<file path="src/rtl/tetris_pkg.sv">
// tetris_pkg: command encodings, keyboard scancodes and speed-level thresholds
// shared by the move arbiter and its key decoder.
package tetris_pkg;

    localparam logic [2:0] OP_DROP   = 3'd0;
    localparam logic [2:0] OP_LEFT   = 3'd1;
    localparam logic [2:0] OP_RIGHT  = 3'd2;
    localparam logic [2:0] OP_ROTATE = 3'd3;
    localparam logic [2:0] OP_SOFT   = 3'd4;

    localparam logic [7:0] SC_LEFT   = 8'h6B;
    localparam logic [7:0] SC_RIGHT  = 8'h74;
    localparam logic [7:0] SC_ROTATE = 8'h75;
    localparam logic [7:0] SC_SOFT   = 8'h72;

    localparam logic [31:0] LVL1_SCORE = 32'd3;
    localparam logic [31:0] LVL2_SCORE = 32'd5;

    function automatic logic [1:0] level_of(input logic [31:0] score);
        return score < LVL1_SCORE ? 2'd0 : score < LVL2_SCORE ? 2'd1 : 2'd2;
    endfunction

endpackage

</file>
<file path="src/rtl/key_decoder.sv">
// key_decoder: synchronizes the keyboard strobe, detects its rising edge,
// decodes the scancode and enforces the post-key lockout window.
module key_decoder
    import tetris_pkg::*;
#(
    parameter int unsigned KEY_GAP = 4000000
) (
    input  logic       iVGA_CLK,
    input  logic       rst,
    input  logic       press,
    input  logic [7:0] ps2_out,
    output logic       key_hit,
    output logic [2:0] key_op
);

    localparam int LW = $clog2(KEY_GAP + 1);

    logic          s1, s2, s3;
    logic          known;
    logic [LW-1:0] lock;

    assign known   = ps2_out == SC_LEFT || ps2_out == SC_RIGHT ||
                     ps2_out == SC_ROTATE || ps2_out == SC_SOFT;
    assign key_op  = ps2_out == SC_LEFT   ? OP_LEFT   :
                     ps2_out == SC_RIGHT  ? OP_RIGHT  :
                     ps2_out == SC_ROTATE ? OP_ROTATE : OP_SOFT;
    // Unknown codes never reach key_hit, so they cannot start a lockout.
    assign key_hit = s2 && !s3 && known && lock == '0;

    always_ff @(posedge iVGA_CLK or posedge rst) begin
        if (rst) begin
            s1   <= 1'b0;
            s2   <= 1'b0;
            s3   <= 1'b0;
            lock <= '0;
        end else begin
            s1   <= press;
            s2   <= s1;
            s3   <= s2;
            lock <= key_hit ? LW'(KEY_GAP - 1) : lock != '0 ? lock - LW'(1) : lock;
        end
    end

endmodule

</file>
<file path="src/rtl/move_arbiter.sv">
// move_arbiter: merges gravity drops and keyboard moves into a single
// valid/ready command stream with one command in flight at a time.
module move_arbiter
    import tetris_pkg::*;
#(
    parameter int unsigned DIV_L0  = 11000000,
    parameter int unsigned DIV_L1  = 8000000,
    parameter int unsigned DIV_L2  = 6000000,
    parameter int unsigned KEY_GAP = 4000000
) (
    input  logic        iVGA_CLK,
    input  logic        rst,
    input  logic [31:0] current_score,
    input  logic        press,
    input  logic [7:0]  ps2_out,
    input  logic        move_reset,
    output logic        cmd_valid,
    output logic [2:0]  cmd_op,
    input  logic        cmd_ready,
    output logic [1:0]  level
);

    localparam logic [0:0] IDLE  = 1'b0;
    localparam logic [0:0] ISSUE = 1'b1;

    logic [0:0]  state;
    logic [31:0] grav_cnt, div;
    logic        expire, served, key_hit, key_new;
    logic        drop_pend, key_pend, is_key;
    logic [2:0]  dec_op, key_op;

    key_decoder #(.KEY_GAP(KEY_GAP)) u_key (
        .iVGA_CLK(iVGA_CLK),
        .rst     (rst),
        .press   (press),
        .ps2_out (ps2_out),
        .key_hit (key_hit),
        .key_op  (dec_op)
    );

    assign div     = level == 2'd0 ? DIV_L0 : level == 2'd1 ? DIV_L1 : DIV_L2;
    assign expire  = grav_cnt >= div - 32'd1;
    assign served  = state == ISSUE && cmd_ready && !move_reset;
    // A repeat of the key command currently on offer is dropped, not queued.
    assign key_new = key_hit && !(state == ISSUE && is_key && cmd_op == dec_op);

    always_ff @(posedge iVGA_CLK or posedge rst) begin
        if (rst) begin
            level     <= 2'd0;
            grav_cnt  <= 32'd0;
            drop_pend <= 1'b0;
            key_pend  <= 1'b0;
            key_op    <= OP_DROP;
        end else begin
            level  <= level_of(current_score);
            key_op <= key_new ? dec_op : key_op;
            if (move_reset) begin
                grav_cnt  <= 32'd0;
                drop_pend <= 1'b0;
                key_pend  <= 1'b0;
            end else begin
                grav_cnt  <= expire ? 32'd0 : grav_cnt + 32'd1;
                drop_pend <= expire || (drop_pend && !(served && !is_key));
                key_pend  <= key_new || (key_pend && !(served && is_key));
            end
        end
    end

    always_ff @(posedge iVGA_CLK or posedge rst) begin
        if (rst) begin
            state     <= IDLE;
            cmd_valid <= 1'b0;
            cmd_op    <= OP_DROP;
            is_key    <= 1'b0;
        end else if (move_reset) begin
            state     <= IDLE;
            cmd_valid <= 1'b0;
        end else if (state == IDLE && (key_pend || drop_pend)) begin
            state     <= ISSUE;
            cmd_valid <= 1'b1;
            cmd_op    <= key_pend ? key_op : OP_DROP;
            is_key    <= key_pend;
        end else if (served) begin
            state     <= IDLE;
            cmd_valid <= 1'b0;
        end
    end

endmodule

</file>
<file path="config.mk">
export PLATFORM = ihp-sg13g2
export DESIGN_NAME = move_arbiter
export DESIGN_NICKNAME = d
export VERILOG_FILES = /design/src/rtl/tetris_pkg.sv /design/src/rtl/key_decoder.sv /design/src/rtl/move_arbiter.sv
export SDC_FILE = /design/constraint.sdc
export NUM_CORES = 1
export LEC_CHECK = 0
export BUFFER_PORTS_ARGS = -buffer_cell sg13g2_buf_2
export CORE_MARGIN = 20
export CORE_UTILIZATION = 48
export DETAILED_ROUTE_END_ITERATION = 8
export PLACE_DENSITY = 0.74
export SKIP_LAST_GASP = 1
export SYNTH_ARGS = -nofsm -noshare
export SYNTH_HDL_FRONTEND = slang
export SYNTH_SLANG_ARGS = --single-unit
</file>
<file path="constraint.sdc">
create_clock -name iVGA_CLK -period 1.6 [get_ports iVGA_CLK]
set_clock_uncertainty 0.2 [all_clocks]
set_input_delay 0.32 -clock iVGA_CLK [delete_from_list [all_inputs] [get_ports iVGA_CLK]]
set_output_delay 0.32 -clock iVGA_CLK [all_outputs]
set_load 0.05 [all_outputs]
</file>
Word level (Yosys, flattened, before mapping)

Index checks and enable logic that the tools add are counted.

Bitwise logic cells: 2
Mux-type cells: 17
Magnitude comparators: 3
$add $sub $neg: 3
Reductions and logical operators: 31
Eq/ne operators: 6

Operators by type and width:

| kind                                                         | number |
|---|---|
| two-way mux 22 bit                                           | 3 |
| two-way mux 32 bit                                           | 2 |
| adder 32 x 1 -> 32 bit (second input constant)               | 1 |
| equality test 8 x 7 -> 1 bit (second input constant)         | 4 |
| greater-or-equal comparator 32 bit                           | 1 |
| less-than comparator 32 x 2 -> 1 bit (second input constant) | 1 |
| less-than comparator 32 x 3 -> 1 bit (second input constant) | 1 |
| subtractor 24 x 1 -> 25 bit (second input constant)          | 1 |
| two-way mux 24 bit                                           | 1 |
| zero test 22 bit                                             | 1 |
| nonzero test 22 bit                                          | 1 |
| subtractor 22 x 1 -> 22 bit (second input constant)          | 1 |
| logical AND 1 bit                                            | 13 |
| two-way mux 3 bit                                            | 4 |
| zero test 1 bit                                              | 6 |
| logical OR 1 bit                                             | 6 |
| two-way mux 1 bit                                            | 5 |
| two-way mux 2 bit                                            | 2 |
| equality test 3 bit                                          | 1 |
| nonzero test 3 bit                                           | 1 |
| equality test 2 x 1 -> 1 bit (second input constant)         | 1 |
| zero test 2 bit                                              | 1 |
| inverter 1 bit                                               | 2 |
| AND reduction 2 bit                                          | 1 |
| nonzero test 2 bit                                           | 1 |

Bits of input ports: 45
Flip-flop bits (word level): 69
Output and inout port bits: 6

Longest topological paths before layout

Gate-level depths: netlist of the first run.

Depth in word-level cells: 10
Depth in mapped cells: 9
Mapped depth without buffers: 6

Modules after synthesis

Synthesis of the first run repeated with hierarchy kept, for this count alone.

Cells, all modules: 353
Area, all modules: 5,916.5 sq um

By module, submodules not included:

| module       | instances | seq. area each (sq um) | cells each | area an instance (sq um) |
|---|---|---|---|---|
| move_arbiter | 1         | 1,763.6                | 227        | 3,639.5 |
| key_decoder  | 1         | 1,224.7                | 126        | 2,277.0 |

Worst setup path after synthesis of the first run

No wires, ideal clock.

Kind: register -> register
Start point: register level[0]
End point: register grav_cnt[14]
Buffers on the path: 3
Required time: 1.276 ns
Slack: -0.096 ns
Cell stages (with the launch flop): 10
Arrival: 1.372 ns
Setup time: 0.124 ns
Path through: dfrbpq_1 buf_1 nor2_1 nand4_1 a221oi_1 nor3_1 o21ai_1 buf_1 buf_1 nor2_1

Word-level cells in the longest chain between the ends: 7
Elaborated cells on any way between the ends: 8

Ends and longest elaborated chain:

| element                              | RTL line           | text |
|---|---|---|
| start, declared                      | move_arbiter.sv:20 | `output logic [1:0] level` |
| start signal, assigned               | move_arbiter.sv:55 | `level <= level_of(current_score);` |
| equality test 2 x 1 -> 1 bit         | move_arbiter.sv:41 | `assign div = level == 2'd0 ? DIV_L0 : level == 2'd1 ? DIV_L1 : DIV_L2;` |
| two-way mux 22 bit                   | move_arbiter.sv:41 |  |
| two-way mux 24 bit *                 | move_arbiter.sv:41 |  |
| subtractor 24 x 1 -> 25 bit *        | move_arbiter.sv:42 | `assign expire = grav_cnt >= div - 32'd1;` |
| greater-or-equal comparator 32 bit * | move_arbiter.sv:42 |  |
| two-way mux 32 bit *                 | move_arbiter.sv:62 | `grav_cnt <= expire ? 32'd0 : grav_cnt + 32'd1;` |
| two-way mux 32 bit *                 | move_arbiter.sv:57 | `if (move_reset) begin` |
| end signal, assigned                 | move_arbiter.sv:62 |  |
| end, declared                        | move_arbiter.sv:27 | `logic [31:0] grav_cnt, div;` |

Every way passes the cells marked *; elsewhere a longest branch is shown, timed or not.
A chain may end at the register's enable or synchronous reset.

Worst setup path in the final report of the first run

Start point: register level[0]
End point: register grav_cnt[6]

The elaborated chain is that of the path after synthesis.

==> results.sh, run 1 <==
export IMPL_finalHoldViolations=0
export IMPL_finalCritPeriodShare=0.948
export IMPL_place_area_um2=6480
export IMPL_antenna_found_initial=0
export IMPL_dpl_hpwl_mm=7.60
export IMPL_vdd_ir_drop_max_mv=5.38
export IMPL_cts_path_max_buffers=2
export IMPL_grt_overflow=0
export IMPL_status="finished, violations left"
export IMPL_p_per_area_nw_per_um2=474
export IMPL_die_h_um=148
export IMPL_netlist_instances=319
export IMPL_crit_path_max_incr_delay_ps=210
export IMPL_layout_commonest_cell="buf_2"
export IMPL_die_area_um2=22000
export IMPL_fillCellCount=535
export IMPL_cts_sinks=61
export IMPL_dr_total_vias=2698
export IMPL_drive_gt1_frac=0.234
export IMPL_max_freq_ghz=0.660
export IMPL_numPortBuffers=50
export IMPL_synth_cell_types=32
export IMPL_yosysWarnings=1
export IMPL_clockRootBuffer="buf_4"
export IMPL_synth_ff_type="dfrbpq_1"
export IMPL_maxSlewViolCount=0
export IMPL_min_path_cells=4
export IMPL_leakage_nw=280
export IMPL_design_area_um2=7280
export IMPL_maxSlewHeadroom=0.904
export IMPL_drc=0
export IMPL_track_usage=0.0657
export IMPL_setup_viol=0
export IMPL_numCtsBuffers=17
export IMPL_power_total_w=0.00345
export IMPL_fin_crit_ps=1520
export IMPL_drt_pass1_iterations=4
export IMPL_final_antenna_net_count=0
export IMPL_core_um2=11000
export IMPL_path_clk_slew_ps=30
export IMPL_ys_seq_elements=61
export IMPL_tritoncts="done"
export IMPL_worst_setup_path_type="reg2reg"
export IMPL_violations="max-fanout violations"
export IMPL_required_ps=1610
export IMPL_grt_pass1_wl_mm=16.3
export IMPL_start_util=0.511
export IMPL_crit_arrival_ps=1520
export IMPL_die_w_um=148
export IMPL_slowest_stage="a221oi_1"
export IMPL_drt_iter0_drc=145
export IMPL_end_kind="register"
export IMPL_grt_max_degree=17
export IMPL_maxCapViolCount=0
export IMPL_viasPerCell=5.84
export IMPL_grt_pass1_vias=2675
export IMPL_synthToLayoutAreaGrowth_pct=29.3
export IMPL_gp_congestion=0.638
export IMPL_fin_nets=494
export IMPL_drv_fanout=1
export IMPL_synth_area_um2=5630
export IMPL_rsz0062_at_grt="yes"
export IMPL_seq_area_frac_synth=0.531
export IMPL_hp_class="in2reg"
export IMPL_synth_nets=364
export IMPL_drt_total_wl_mm=10.2
export IMPL_io_pins=51
export IMPL_worstPathMaxFanout=8
export IMPL_most_common_layout_cells="60 x buf_2, 58 x dfrbpq_1, 53 x buf_1"
export IMPL_start_kind="register"
export IMPL_rows=27
export IMPL_avgRoutedWirePerCell_um=22.0
export IMPL_avgSynthCellArea_um2=17.6
export IMPL_htreeDepth=4
export IMPL_ff2ff_path_depth=9
export IMPL_clock_latency_ps=330
export IMPL_worstPathCellList="buf_8 > mux2_1 > nor2_2 > o21ai_1 > a221oi_1 > o21ai_1 > buf_2 > buf_8 > nor2_1"
export IMPL_worst_pin_slew_ps=241
export IMPL_nWellTaps=0
export IMPL_antenna_cells=0
==> power by group <==
part	switching, W	internal (W)
clock	0.000461	0.000842
combinational	0.0000539	0.0000634
sequential	0.00000290	0.00202
total	0.000517	0.00293
==> cells in the mapped netlist (5+ instances only) <==
cell type   n  share of area
a21o_1      6          0.014
nor2b_1     5         0.0081
or2_1       5         0.0081
xnor2_1    19          0.049
o21ai_1    17          0.027
nand2b_1    7          0.011
a22oi_1     6          0.012
inv_1      12          0.012
nor2_1     41          0.053
nand2_1    21          0.027
dfrbpq_1   61           0.53
nor3_1     13          0.021
nor4_1     12          0.023
a21oi_1    11          0.018
xor2_1     17          0.044
nand4_1     8          0.015
nand3_1    17          0.027
mux2_1      6          0.019
and2_1      5         0.0081
==> critical path: cells and delay by family, from the launching register on <==
kind                   cells  cell delay [ps]
DFF                        1              200
and+or+nand+nor            2              110
AOI/OAI and AO/OA          3              410
muxes                      1              160
buffers and inverters      3              290
==> through the flow <==
stage / hold slack, ps / util / instances / worst slack, ps / TNS, ps
floorplan: -16.4 / - / 319 / -17.2 / -17.2
global placement: -15.7 / 0.588 / 414 / -19.4 / -58.1
detailed placement: -13.8 / 0.588 / 414 / -84.9 / -342
CTS: 4.30 / 0.647 / 456 / 0.697 / 0
global route: 4.74 / 0.660 / 462 / -11.9 / -33.3
finish: 2.31 / 0.660 / 462 / 84.0 / 0
==> timing repair <==
| item | in CTS | in global routing |
|---|---|---|
| hold buffers | 9 | 1 |
| endpoints found under the hold margin | 7 | 1 |
| pin swaps | 2 | 13 |
| endpoints found under the setup margin | 4 | 42 |
| setup buffers | 1 | 6 |
| gates resized for setup | 0 | 21 |
==> state kept, by name, indices dropped and copies added, names as in the netlist, 2 cells and up <==
| register | flops |
|---|---|
| grav_cnt | 24 |
| u_key.lock | 22 |
| cmd_op | 3 |
| key_op | 3 |
| level | 2 |
==> final timing paths <==
path	from	to	slack, ps
worst max-delay path	level[0]	grav_cnt[6]	80
worst min-delay path	current_score[23]	level[0]	2
worst max register to register	level[0]	grav_cnt[6]	80
worst min register to register	u_key.s2	u_key.s3	20
max in group asynchronous	rst	grav_cnt[1]	420
min in group asynchronous	rst	u_key.lock[12]	400
==> cells by family (layout without fill, tap and decap cells) <==
family | count (synthesis) | count (layout) | synth area share
AND/OR/NAND/NOR | 155 | 155 | 0.258
flip-flops | 61 | 61 | 0.531
AO/OA/AOI/OAI | 44 | 44 | 0.0805
XOR/XNOR | 36 | 36 | 0.0928
buffers and inverters | 17 | 160 | 0.0184
multiplexers | 6 | 6 | 0.0193
==> layer usage <==
metal   global-route usage  vias up  wire length, um  share of wire
Metal1                   -     1443                -              -
Metal4                   0        0              210          0.021
Metal3               0.109       59             4640           0.46
Metal5                   0        -                0              0
Metal2               0.160     1196             5330           0.52
==> area by class of cell <==
class / count / area, um2 / share of cell area
inverter: 12 / 67.1 / 0.00922
timing repair buffer: 116 / 1110 / 0.153
multi-input combinational: 241 / 2610 / 0.359
clock inverter: 3 / 16.3 / 0.00224
clock buffer: 29 / 479 / 0.0658
sequential: 61 / 2990 / 0.411
No activity file was read; power rests on OpenSTA's default activity.
==> inputs of run 2 (changes only) <==
--- a/config.mk
+++ b/config.mk
@@ -5,6 +5,7 @@
 export SDC_FILE = /design/constraint.sdc
 export NUM_CORES = 1
 export LEC_CHECK = 0
+export ABC_AREA = 1
 export BUFFER_PORTS_ARGS = -buffer_cell sg13g2_buf_2
 export CORE_MARGIN = 20
 export CORE_UTILIZATION = 48
==> run 2 against run 1 <==
The flow finishes with violations (negative hold slack, max-fanout violations, negative setup slack). Sequential power about the same. Non-clock buffer count up 43. Critical endpoint is now u_key.lock[10]. Count of clock-buffer cells in the layout down 2. Utilization up 5.2 points. Power up 0.35%. Via count up 11%. Worst hold slack worse by 70 ps. Cell count up 19%. Sequential share of layout area down 2.6 points. Largest cell class unchanged. Register-to-register slack worse by 320 ps. Die area down 1.2%. Synthesized cell count up 14%.
==> results.sh, run 2 <==
export IMPL_yosysTopAreaCellShare=0.540
export IMPL_worstPathMaxFanout=3
export IMPL_netlist_instances=363
export IMPL_fin_crit_ps=1840
export IMPL_antenna_found_initial=0
export IMPL_drt_pass1_iterations=4
export IMPL_p_sw_frac=0.146
export IMPL_leakage_nw=251
export IMPL_crit_start="u_key.lock[0]"
export IMPL_grt_pass1_wl_mm=17.9
export IMPL_path_clk_slew_ps=30
export IMPL_p_per_area_nw_per_um2=444
export IMPL_numCtsBuffers=17
export IMPL_htreeDepth=4
export IMPL_synth_nets=408
export IMPL_ff2ff_path_depth=20
export IMPL_drt_total_wl_mm=11.0
export IMPL_share_comb_of_total_power=0.037
export IMPL_crit_path_max_incr_delay_ps=190
export IMPL_fin_nets=582
export IMPL_cts_path_max_buffers=2
export IMPL_tritoncts="done"
export IMPL_max_freq_ghz=0.544
export IMPL_worst_pin_slew_ps=231
export IMPL_numPortBuffers=50
export IMPL_worst_setup_path_type="reg2reg"
export IMPL_clockRootBuffer="buf_4"
export IMPL_viasPerCell=5.47
export IMPL_status="finished, violations left"
export IMPL_synthToLayoutAreaGrowth_pct=40.7
export IMPL_synth_top_area_cell="dfrbpq_1"
export IMPL_min_to="drop_pend"
export IMPL_reg2reg_slack_ps=-240
export IMPL_drc=0
export IMPL_start_kind="register"
export IMPL_timing_final_ws_setup_ps=-238
export IMPL_yosysMostFrequentCell="dfrbpq_1"
export IMPL_path_buf_inv=5
export IMPL_reg_top3="grav_cnt (24), u_key.lock (22)"
export IMPL_most_common_layout_cells="96 x buf_1, 57 x buf_2, 55 x dfrbpq_1"
export IMPL_finalHoldViolations=2
export IMPL_drive_gt1_frac=0.288
export IMPL_io_pins=51
export IMPL_required_ps=1610
export IMPL_hold_buffers=7
export IMPL_rsz0062_at_grt="yes"
export IMPL_crit_family="simple AND/OR/NAND/NOR gates"
export IMPL_cts_sinks=61
export IMPL_rows=27
export IMPL_die_w_um=147
export IMPL_dpl_hpwl_mm=7.58
export IMPL_synth_ff_type="dfrbpq_1"
export IMPL_p_int_w=0.00295
export IMPL_grt_overflow=0
export IMPL_p_switching_w=0.000505
export IMPL_hp_class="in2reg"
export IMPL_top_register="grav_cnt"
export IMPL_synth_area_um2=5530
export IMPL_layout_commonest_cell="buf_1"
export IMPL_avgSynthCellArea_um2=15.2
export IMPL_synth_cell_types=28
export IMPL_finalCritPeriodShare=1.15
export IMPL_maxSlewHeadroom=0.908
export IMPL_worstReg2RegEnd="u_key.lock[10]"
export IMPL_instances_no_fill=548
export IMPL_pre_cts_ws_ps=-203
export IMPL_slowest_stage="dfrbpq_2"
export IMPL_holdWs_ps=-67.6
export IMPL_synthTopCellsByCount="61 x dfrbpq_1, 53 x inv_1, 53 x nand2_1"
export IMPL_largest_reg_flops=24
export IMPL_yosysWarnings=1
export IMPL_netlist_top_cells_area="dfrbpq_1 54%, nand2_1 7.0%, nor2_1 6.2%"
export IMPL_die_h_um=147
export IMPL_hold_path_startpoint="move_reset"
export IMPL_avgRoutedWirePerCell_um=20.2
export IMPL_ys_seq_elements=61
export IMPL_maxSlewViolCount=0
export IMPL_gp_congestion=0.615
export IMPL_clock_latency_ps=330
export IMPL_worstPathCellList="nor2_2 > nand2b_2 > nor2_2 > nand2b_2 > nor2_2 > nand2b_2 > nor2_2 > nand2_2 > nor2_2 > nand2_2 > inv_2 > nand2_2 > nor2b_2 > nand4_1 > buf_2 > buf_1 > buf_8 > inv_2 > nor2_1 > xor2_1"
export IMPL_crit_top_cell="nor2_2"
export IMPL_dr_wl_metal3_mm=4.41
export IMPL_drv_fanout=1
export IMPL_p_clk_frac=0.367
export IMPL_nWellTaps=0
export IMPL_dr_wl_metal4_um=530
export IMPL_start_util=0.507
export IMPL_core_um2=10900
export IMPL_grt_pass1_vias=3040
export IMPL_seq_area_frac_synth=0.540
export IMPL_vdd_ir_drop_max_mv=3.59
export IMPL_antenna_cells=0
export IMPL_fin_tns_setup_ps=-8340
export IMPL_maxCapViolCount=0
export IMPL_worstReg2RegStart="u_key.lock[0]"
export IMPL_final_antenna_net_count=0
export IMPL_drt_iter0_drc=124
export IMPL_dp_cells=488
export IMPL_setup_viol=51
export IMPL_sequentialPowerShare=0.596
export IMPL_wirelength_metal2_mm=6.09
export IMPL_crit_arrival_ps=1840
export IMPL_dr_total_vias=2996
export IMPL_violations="negative hold slack, max-fanout violations, negative setup slack"
export IMPL_min_path_cells=2
export IMPL_die_area_um2=21700
export IMPL_grt_max_degree=17
export IMPL_end_kind="register"
export IMPL_track_usage=0.0728
-- run 2: cell type report --
| class | instances | area, um2 |
|---|---|---|
| inverter | 54 | 303 |
| clock inverter | 3 | 16.3 |
| timing repair buffer | 159 | 1530 |
| multi-input combinational | 244 | 2470 |
| sequential | 61 | 3000 |
| clock buffer | 27 | 464 |
| fill | 501 | 3140 |
-- run 2: how the worst max path moves through the flow --
stage                                end  slack (ps)  depth (start not counted)
final                     u_key.lock[10]        -240                         20
after global routing            key_pend        -410                         18
after CTS                       key_pend        -200                         18
after detailed placement       key_op[2]        -200                         13
after global placement         key_op[1]        -150                         13
after floorplan           u_key.lock[16]        -320                         17
-- run 2: layer usage --
| layer | GRT usage | up-vias | part of all wire |
|---|---|---|---|
| Metal1 | - | 1602 | - |
| Metal2 | 0.189 | 1311 | 0.55 |
| Metal3 | 0.106 | 81 | 0.40 |
| Metal4 | 0.00706 | 2 | 0.048 |
| Metal5 | 0 | - | 0.0018 |
-- run 2: through the flow --
step | cell area [um2] | utilization | power, W
2_1_floorplan | 5560 | - | 0.00211
3_3_place_gp | 6600 | 0.604 | 0.00217
3_5_place_dp | 6600 | 0.604 | 0.00218
4_1_cts | 7670 | 0.702 | 0.00347
5_1_grt | 7780 | 0.713 | 0.00356
6_report | 7780 | 0.713 | 0.00346
-- run 2: cell families (layout without fill, tap and decap cells) --
family	count (synthesis)	in the layout	synth area share
DFF	61	61	0.540
AOI/OAI and AO/OA	49	49	0.0833
xor gates and xnor gates	8	8	0.0210
buffers and inverters	58	243	0.0616
and+or+nand+nor	187	187	0.294
-- run 2: power by group through the flow --
| stage | clock [W] | sequential, W | combinational [W] |
|---|---|---|---|
| floorplan | 0 | 0.00208 | 0.0000328 |
| global placement | 0 | 0.00208 | 0.0000955 |
| detailed placement | 0 | 0.00208 | 0.0000989 |
| CTS | 0.00129 | 0.00206 | 0.000124 |
| global route | 0.00136 | 0.00206 | 0.000139 |
| finish | 0.00127 | 0.00206 | 0.000128 |
-- run 2: what timing repair did --
item | CTS | global route
setup buffers | 29 | 2
hold endpoints to repair | 7 | 2
endpoints found under the setup margin | 50 | 51
pin swaps | 7 | 14
gates resized for setup | 39 | 27
==> inputs of run 3 (changes only) <==
--- a/config.mk
+++ b/config.mk
@@ -7,10 +7,10 @@
 export LEC_CHECK = 0
 export ABC_AREA = 1
 export BUFFER_PORTS_ARGS = -buffer_cell sg13g2_buf_2
-export CORE_MARGIN = 20
 export CORE_UTILIZATION = 48
 export DETAILED_ROUTE_END_ITERATION = 8
 export PLACE_DENSITY = 0.74
+export SETUP_SLACK_MARGIN = 0.4
 export SKIP_LAST_GASP = 1
 export SYNTH_ARGS = -nofsm -noshare
 export SYNTH_HDL_FRONTEND = slang
==> run 3 against run 2 <==
The run ends with max-fanout violations, negative setup slack unresolved. Via count grew 15%. Sequential power about the same. Power rose by 1.5%. Global-route usage up 1.6 points. Non-clock buffer count rose by 89. First-iteration DRC count grew 80%. Cell count grew 16%. Sequential share of layout area shrank 4.4 points. Setup slack lost 200 ps.
==> results.sh, run 3 (same netlist as run 2, synthesis figures left out) <==
export IMPL_end_kind="register"
export IMPL_start_kind="register"
export IMPL_vdd_ir_drop_max_mv=3.79
export IMPL_avgRoutedWirePerCell_um=21.0
export IMPL_clock_latency_ps=330
export IMPL_htreeDepth=4
export IMPL_viasPerCell=5.39
export IMPL_rows=28
export IMPL_nWellTaps=0
export IMPL_cts_sinks=61
export IMPL_regArea_um2=3000
export IMPL_worst_pin_slew_ps=237
export IMPL_gp_congestion=0.582
export IMPL_antenna_found_initial=0
export IMPL_fin_nets=671
export IMPL_die_w_um=142
export IMPL_fin_crit_ps=2040
export IMPL_start_util=0.488
export IMPL_timing_final_ws_setup_ps=-439
export IMPL_largest_reg_flops=24
export IMPL_grt_pass1_wl_mm=20.3
export IMPL_reg_top3="grav_cnt (24), u_key.lock (22)"
export IMPL_finalHoldViolations=0
export IMPL_drv_fanout=1
export IMPL_finalCritPeriodShare=1.27
export IMPL_metal4_usage=0.00645
export IMPL_numPortBuffers=50
export IMPL_drt_iter0_drc=223
export IMPL_path_clk_slew_ps=30
export IMPL_track_usage=0.0892
export IMPL_hold_path_startpoint="u_key.s2"
export IMPL_setup_viol=51
export IMPL_final_antenna_net_count=0
export IMPL_dpl_hpwl_mm=7.74
export IMPL_grt_use_metal3=0.117
export IMPL_worstPathMaxFanout=2
export IMPL_min_to="u_key.s3"
export IMPL_dr_wl_metal3_mm=4.52
export IMPL_cts_path_max_buffers=2
export IMPL_die_area_um2=20300
export IMPL_antenna_cells=0
export IMPL_top_usage_layer="Metal2"
export IMPL_fillCellCount=427
export IMPL_drc=0
export IMPL_power_total_w=0.00351
export IMPL_violations="max-fanout violations, negative setup slack"
export IMPL_clockRootBuffer="buf_4"
export IMPL_max_freq_ghz=0.490
export IMPL_worst_setup_path_type="reg2reg"
export IMPL_drive_gt1_frac=0.310
export IMPL_layout_commonest_cell="buf_1"
export IMPL_p_per_area_nw_per_um2=398
export IMPL_status="finished, violations left"
export IMPL_maxSlewHeadroom=0.905
export IMPL_place_area_um2=6720
export IMPL_drt_total_wl_mm=13.4
export IMPL_numCtsBuffers=17
export IMPL_leakage_nw=239
export IMPL_worstReg2RegEnd="u_key.lock[9]"
export IMPL_hp_class="reg2reg"
export IMPL_design_area_um2=8810
export IMPL_multi_input_area_um2=2540
export IMPL_core_um2=11300
export IMPL_ff2ff_path_depth=21
export IMPL_io_pins=51
export IMPL_grt_use_metal2=0.250
export IMPL_grt_pass1_vias=3285
export IMPL_die_h_um=142
export IMPL_grt_overflow=0
export IMPL_dr_wl_metal4_um=903
export IMPL_required_ps=1610
export IMPL_crit_arrival_ps=2040
export IMPL_grt_max_degree=17
export IMPL_synthToLayoutAreaGrowth_pct=59.2
export IMPL_reg2reg_slack_ps=-440
export IMPL_drt_pass1_iterations=4
export IMPL_min_path_cells=0
export IMPL_rsz0062_at_grt="yes"
export IMPL_top_register="grav_cnt"
export IMPL_tritoncts="done"
export IMPL_most_common_layout_cells="159 x buf_1, 60 x buf_2, 52 x dfrbpq_1"
export IMPL_maxCapViolCount=0
export IMPL_wirelength_metal2_mm=7.96
export IMPL_worstReg2RegStart="u_key.lock[0]"
export IMPL_dr_total_vias=3440
export IMPL_maxSlewViolCount=0
[run 3: per-layer routing]
layer   up-vias  part of all wire
Metal5        -                 0
Metal4        0             0.067
Metal3      150              0.34
Metal2     1513              0.59
Metal1     1777                 -
[run 3: stage by stage]
step	setup slack [ps]	instances	hold WS (ps)	util	setup TNS, ps
after global placement	-159	483	-13.4	0.593	-4170
after detailed placement	-229	483	-15.2	0.593	-7920
final	-439	638	13.5	0.778	-13220
after global routing	-535	638	11.6	0.778	-19540
after floorplan	-317	363	-16.4	-	-7450
after CTS	-171	606	7.95	0.740	-5760
[run 3: how the worst max path moves through the flow]
stage / startpoint / end
6_report: u_key.lock[0] / u_key.lock[9]
2_1_floorplan: u_key.lock[0] / u_key.lock[16]
4_1_cts: u_key.lock[0] / key_op[0]
3_5_place_dp: u_key.lock[0] / key_op[0]
5_1_grt: u_key.lock[0] / key_op[0]
3_3_place_gp: u_key.lock[0] / key_op[1]
[run 3: power by group]
part / internal [W] / switching (W) / total (W)
clock network: 0.000835 / 0.000460 / 0.00129
registers: 0.00206 / 0.00000293 / 0.00206
logic: 0.0000909 / 0.0000651 / 0.000156
[run 3: what timing repair did]
action                                  in CTS  in global routing
hold buffers                                16                  2
pin swaps                                   15                 12
setup buffers                               76                 30
resized for setup                           62                 37
endpoints found under the hold margin        7                  1
endpoints found under the setup margin      57                 58
[run 3: cell type report]
type	instances	area share
clock inverters	3	0.00185
repair buffers	248	0.279
flip-flops and latches	61	0.341
clock buffers	28	0.0535
multi-input cells	244	0.288
inverters	54	0.0369
[run 3: worst max-delay path, cell delays in order (launching register included)]
cell	delay (ps)
dfrbpq_2	190
nor2_2	70
nand2b_2	80
nor2_2	100
nand2b_2	80
nor2_2	70
nand2b_2	60
nor2_2	70
buf_1	80
buf_1	70
buf_1	60
buf_1	70
buf_1	60
buf_1	70
buf_1	70
buf_1	70
buf_1	70
buf_1	70
buf_2	80
inv_2	30
o21ai_1	110
a21oi_1	100
